===== src/rtl/fifo_control.sv =====
// Flow-control stage in front of the 8-entry memoria buffer: occupancy, flags and memory strobes.
// Optional FIFO_CTRL_ERROR_EN adds a sticky ERROR state entered on a rejected push or pop.
module fifo_control #(
  parameter int DATA_WIDTH = 10,
  parameter int DEPTH      = 8,
  parameter int CNT_WIDTH  = 4
) (
  input  logic                  clk,
  input  logic                  reset,
  input  logic                  init,
  input  logic [CNT_WIDTH-1:0]  umbral_alto,
  input  logic [CNT_WIDTH-1:0]  umbral_bajo,
  input  logic                  push,
  input  logic                  pop,
  input  logic [DATA_WIDTH-1:0] data_in,
  output logic                  wrmem_enable,
  output logic [DATA_WIDTH-1:0] memo_data_in,
  output logic                  rdmem_enable,
  output logic                  valid_out,
  output logic [CNT_WIDTH-1:0]  fifo_count,
  output logic                  full,
  output logic                  empty,
  output logic                  almost_full,
  output logic                  almost_empty,
  output logic                  error,
  output logic [2:0]            state
);

  // state  | meaning
  // RESET  | reset asserted, or first cycle leaving it
  // INIT   | thresholds latched this cycle
  // IDLE   | fifo empty
  // ACTIVE | fifo holds at least one entry
  // ERROR  | sticky overflow/underflow (FIFO_CTRL_ERROR_EN only)
  typedef enum logic [2:0] {
    S_RESET  = 3'b000,
    S_INIT   = 3'b001,
    S_IDLE   = 3'b010,
    S_ACTIVE = 3'b011
`ifdef FIFO_CTRL_ERROR_EN
    , S_ERROR = 3'b100
`endif
  } state_t;

  localparam int PTR_W = $clog2(DEPTH);
  localparam logic [CNT_WIDTH-1:0] DEPTH_C = CNT_WIDTH'(DEPTH);

  state_t               state_r, state_next;
  logic [CNT_WIDTH-1:0] count_r, count_next;
  logic [CNT_WIDTH-1:0] alto_r, bajo_r;
  logic [PTR_W-1:0]     wr_ptr, rd_ptr;
  logic                 live, push_ok, pop_ok;

  assign live    = (state_r != S_RESET);
  assign push_ok = live && push && !full;
  assign pop_ok  = live && pop && !empty;

  assign fifo_count   = count_r;
  assign full         = (count_r == DEPTH_C);
  assign empty        = (count_r == '0);
  // Out-of-range thresholds must never assert, including the <= compare
  assign almost_full  = (alto_r <= DEPTH_C) && (count_r >= alto_r);
  assign almost_empty = (bajo_r <= DEPTH_C) && (count_r <= bajo_r);
  assign state        = state_r;

`ifdef FIFO_CTRL_ERROR_EN
  logic rejected;
  assign rejected = live && ((push && full) || (pop && empty));
  assign error    = (state_r == S_ERROR);
`else
  assign error = 1'b0;
`endif

  always_comb begin
    count_next = count_r;
    case ({push_ok, pop_ok})
      2'b10:   count_next = count_r + CNT_WIDTH'(1);
      2'b01:   count_next = count_r - CNT_WIDTH'(1);
      default: count_next = count_r;
    endcase
  end

  always_comb begin
    state_next = state_r;
    case (state_r)
      S_RESET: state_next = S_INIT;
`ifdef FIFO_CTRL_ERROR_EN
      S_ERROR: state_next = S_ERROR;
`endif
      default: begin
        if (init)
          state_next = S_INIT;
        else if (count_next == '0)
          state_next = S_IDLE;
        else
          state_next = S_ACTIVE;
`ifdef FIFO_CTRL_ERROR_EN
        if (rejected)
          state_next = S_ERROR;
`endif
      end
    endcase
  end

  always_ff @(posedge clk) begin
    if (!reset) begin
      state_r      <= S_RESET;
      count_r      <= '0;
      wr_ptr       <= '0;
      rd_ptr       <= '0;
      alto_r       <= DEPTH_C - CNT_WIDTH'(1);
      bajo_r       <= CNT_WIDTH'(1);
      wrmem_enable <= 1'b0;
      rdmem_enable <= 1'b0;
      valid_out    <= 1'b0;
      memo_data_in <= '0;
    end else begin
      state_r      <= state_next;
      count_r      <= count_next;
      wrmem_enable <= push_ok;
      rdmem_enable <= pop_ok;
      // memory registers its read data one cycle after the strobe
      valid_out    <= rdmem_enable;
      if (push_ok) begin
        memo_data_in <= data_in;
        wr_ptr       <= wr_ptr + PTR_W'(1);
      end
      if (pop_ok)
        rd_ptr <= rd_ptr + PTR_W'(1);
      if (state_r == S_INIT) begin
        alto_r <= umbral_alto;
        bajo_r <= umbral_bajo;
      end
    end
  end

endmodule


===== config.mk =====
export PLATFORM = ihp-sg13g2
export DESIGN_NAME = fifo_control
export DESIGN_NICKNAME = d
export VERILOG_FILES = /design/src/rtl/fifo_control.sv
export SDC_FILE = /design/constraint.sdc
export NUM_CORES = 1
export LEC_CHECK = 0
export ABC_AREA = 1
export BUFFER_PORTS_ARGS = -buffer_cell sg13g2_buf_4
export CELL_PAD_IN_SITES_DETAIL_PLACEMENT = 0
export CELL_PAD_IN_SITES_GLOBAL_PLACEMENT = 1
export CORE_UTILIZATION = 30
export CTS_BUF_LIST = sg13g2_buf_2 sg13g2_buf_4 sg13g2_buf_8
export DETAILED_ROUTE_END_ITERATION = 7
export GPL_ROUTABILITY_DRIVEN = 0
export PLACE_DENSITY_LB_ADDON = 0.1
export REMOVE_ABC_BUFFERS = 1
export SKIP_CTS_REPAIR_TIMING = 1
export SYNTH_ARGS = -nofsm -noshare
export SYNTH_HDL_FRONTEND = slang
export SYNTH_SLANG_ARGS = --single-unit

===== constraint.sdc =====
create_clock -name clk -period 1.85 [get_ports clk]
set_input_delay 0.185 -clock clk [delete_from_list [all_inputs] [get_ports clk]]
set_output_delay 0.185 -clock clk [all_outputs]
set_load 0.01 [all_outputs]

==> summary.md <==
| Metric | Value |
|---|---|
| Post-synthesis sequential area ratio | 0.5377 |
| WL per Instance | 22.07 microns |
| Hold_sp | data_in[0] |
| Die Y | 125.6 microns |
| Critical path endpoint category | register |
| Layout area overhead | 37.32% |
| Worst Skew | 4.326 ps |
| Yosys warning count | 1 |
| Number of remaining DRC errors | 0 |
| Worst-Margin Slew | 244.2 ps |
| GRT Total Usage | 0.04848 |
| Crit start category | register |
| Clock H-tree levels | 2 |
| Via count | 1228 |
| Max-fanout violation count | 0 |
| Fin nets | 266 |
| First-pass DRT Iterations | 4 |
| Post-synthesis average cell area | 14.91 sq um |
| Synth cell types | 24 |
| Vias in the first global route | 1299 |
| Number of max-cap violations | 0 |
| Ports | 48 |
| Die area | 15770 sq um |
| Critical path cell sequence | nor2_2 -> nand3_1 -> nand2_2 -> nor2b_1 -> buf_1 -> buf_1 -> buf_1 -> o21ai_1 -> a21oi_1 |
| Die width | 125.6 microns |
| Max Clock Freq | 688.1 MHz |
| Worst EP arrival | 1530 ps |
| GRT Residual Overflow | 0 |
| Worst Path Required | 1920 ps |
| Maximum VDD drop | 0.002612 V |
| Pin count of the biggest net entering global routing | 9 |
| Post-Syn Area | 2460 sq um |
| Detail Placement HPWL | 4.312 mm |
| Final Slew Violations | 0 |
| Worst hold path class | in -> reg |
| Worst-path clk slew | 50 ps |
| CTS tree | built |
| Tapcells | 0 |
| Pwr/cell area | 607.7 nW/um^2 |
| Final ANT Viol Nets | 0 |
| Root buffer cell | buf_4 |
| CP Launch Point | fifo_count[2] |
| Vias per cell | 5.074 |
| Share of layout cells above drive strength 1 | 0.2479 |
| CTS sink count | 27 |
| Status | finished clean |
| Reg2reg start | fifo_count[2] |
| Initial DRC count | 84 |
| Row count | 23 |
| Synth Register Bits | 27 |
| Slew HR | 0.9026 |
| Final Setup Violations | 0 |
| CP max FO | 8 |
| Final Hold Fails | 0 |
| Slowest cell delay on critical path | 280 ps |
| Core box area | 7845 sq um |
| CTS Buf Count | 5 |
| Clock Tree Buf Depth | 2 |
| Minimum clock period | 1453 ps |
| Diodes inserted | 0 |
| IO buf count | 45 |
| Initial Util | 0.3136 |
| Critical Path Most Common Cell | buf_1 |
| Period utilisation layout | 0.7856 |
| Main synth FF type | dfrbpq_1 |
| Initial antenna violation count | 0 |
| Overall Power | 2.053 mW |
| First-pass GRT wire length | 8.366 mm |
| Post-Synthesis Cells | 165 |
| Setup Crit Path Kind | reg -> reg |
| WL final | 5.341 mm |
| Critical path's slowest cell | dfrbpq_1 |
| Unrepaired setup endpoints after global routing | false |
| Worst-Skew Late Latency | 200 ps |
| Lkg Pwr | 294.8 nW |
| Setup TNS | 0 ps |
==> cells in the mapped netlist (2+ instances only) <==
library cell  count  area (sq um)
a21oi_1          20         181.4
a22oi_1           5         54.24
buf_1             6         43.55
dfrbpq_1         27          1323
inv_1            31         168.7
inv_2             3         21.77
nand2_1          13         94.35
nand2_2           2         21.77
nand2b_1          2         18.14
nand3_1           8         72.58
nand4_1           2         21.77
nor2_1            7         50.80
nor2_2            3         32.66
o21ai_1          24         217.7
xnor2_1           3         43.55
==> registers in the layout (all words and copies together), names as in the netlist <==
signal,flops
rdmem_enable,1
wrmem_enable,1
memo_data_in,10
valid_out,1
state,2
bajo_r,4
fifo_count,4
alto_r,4
==> logic make-up after synthesis <==
family,count (synthesis),share of synthesized area
compound gates,49,0.1843
simple gates,43,0.1556
buf+inv,41,0.09883
flops,27,0.5377
xor+xnor,3,0.01770
other cells,2,0.005900
==> final cells by class <==
cell class	instances	area (sq um)
timing repair buffer	51	696.7
clock buffer	5	72.58
sequential	27	1323
clock inverter	1	5.443
multi-input combinational	95	880.0
inverter	34	190.5
tie	29	210.5
fill	506	4467
==> routing by layer <==
layer	GRT usage	routed length, microns
Metal3	0.07804	2414
Metal5	0	0
Metal4	0.001811	107
Metal2	0.1192	2819
==> report_power, final <==
part | total, mW | switching, mW | internal (mW)
sequential | 1.09 | 0.0837 | 1.01
combinational | 0.731 | 0.397 | 0.334
clock | 0.233 | 0.131 | 0.102
==> per-stage QoR <==
stage	setup WS [ps]	hold slack, ps	instance area (sq um)	util	cells
6_report	396.7	145.8	3378	0.4306	242
5_1_grt	201.6	135.2	3378	0.4306	242
4_1_cts	383.7	137.8	3378	0.4306	242
3_5_place_dp	410.5	267.7	3300	0.4207	236
3_3_place_gp	429.8	264.8	3300	0.4207	236
2_1_floorplan	229.0	264.4	2604	-	185
==> cells in the final DEF (no fill, tap or decap) <==
cell / count
nand2_2: 2
tielo: 2
and2_1: 1
a22oi_1: 5
nor2_1: 7
o21ai_1: 24
inv_1: 32
nand2b_1: 2
buf_1: 6
xnor2_1: 3
buf_4: 50
nand2_1: 13
tiehi: 27
nor2_2: 3
nand4_1: 2
nor3_2: 1
nand3_1: 8
nand3b_1: 1
nor3_1: 1
a21oi_1: 20
dfrbpq_1: 27
nor2b_1: 1
nand2b_2: 1
inv_2: 3
==> critical path, delay by kind of cell, from the launching register on <==
kind / cells / cell delay (ps)
AO/OA/AOI/OAI: 2 / 160
flip-flops: 1 / 280
AND/OR/NAND/NOR: 4 / 310
buffers and inverters: 3 / 560
==> final timing paths <==
| path | to | slack [ps] | cells past startpoint |
|---|---|---|---|
| max | memo_data_in[6] | 400 | 9 |
| min | memo_data_in[0] | 150 | 3 |
| max reg2reg | memo_data_in[6] | 400 | 9 |
| min reg2reg | valid_out | 280 | 2 |
Note: power is estimated with default switching activity, not from simulation.
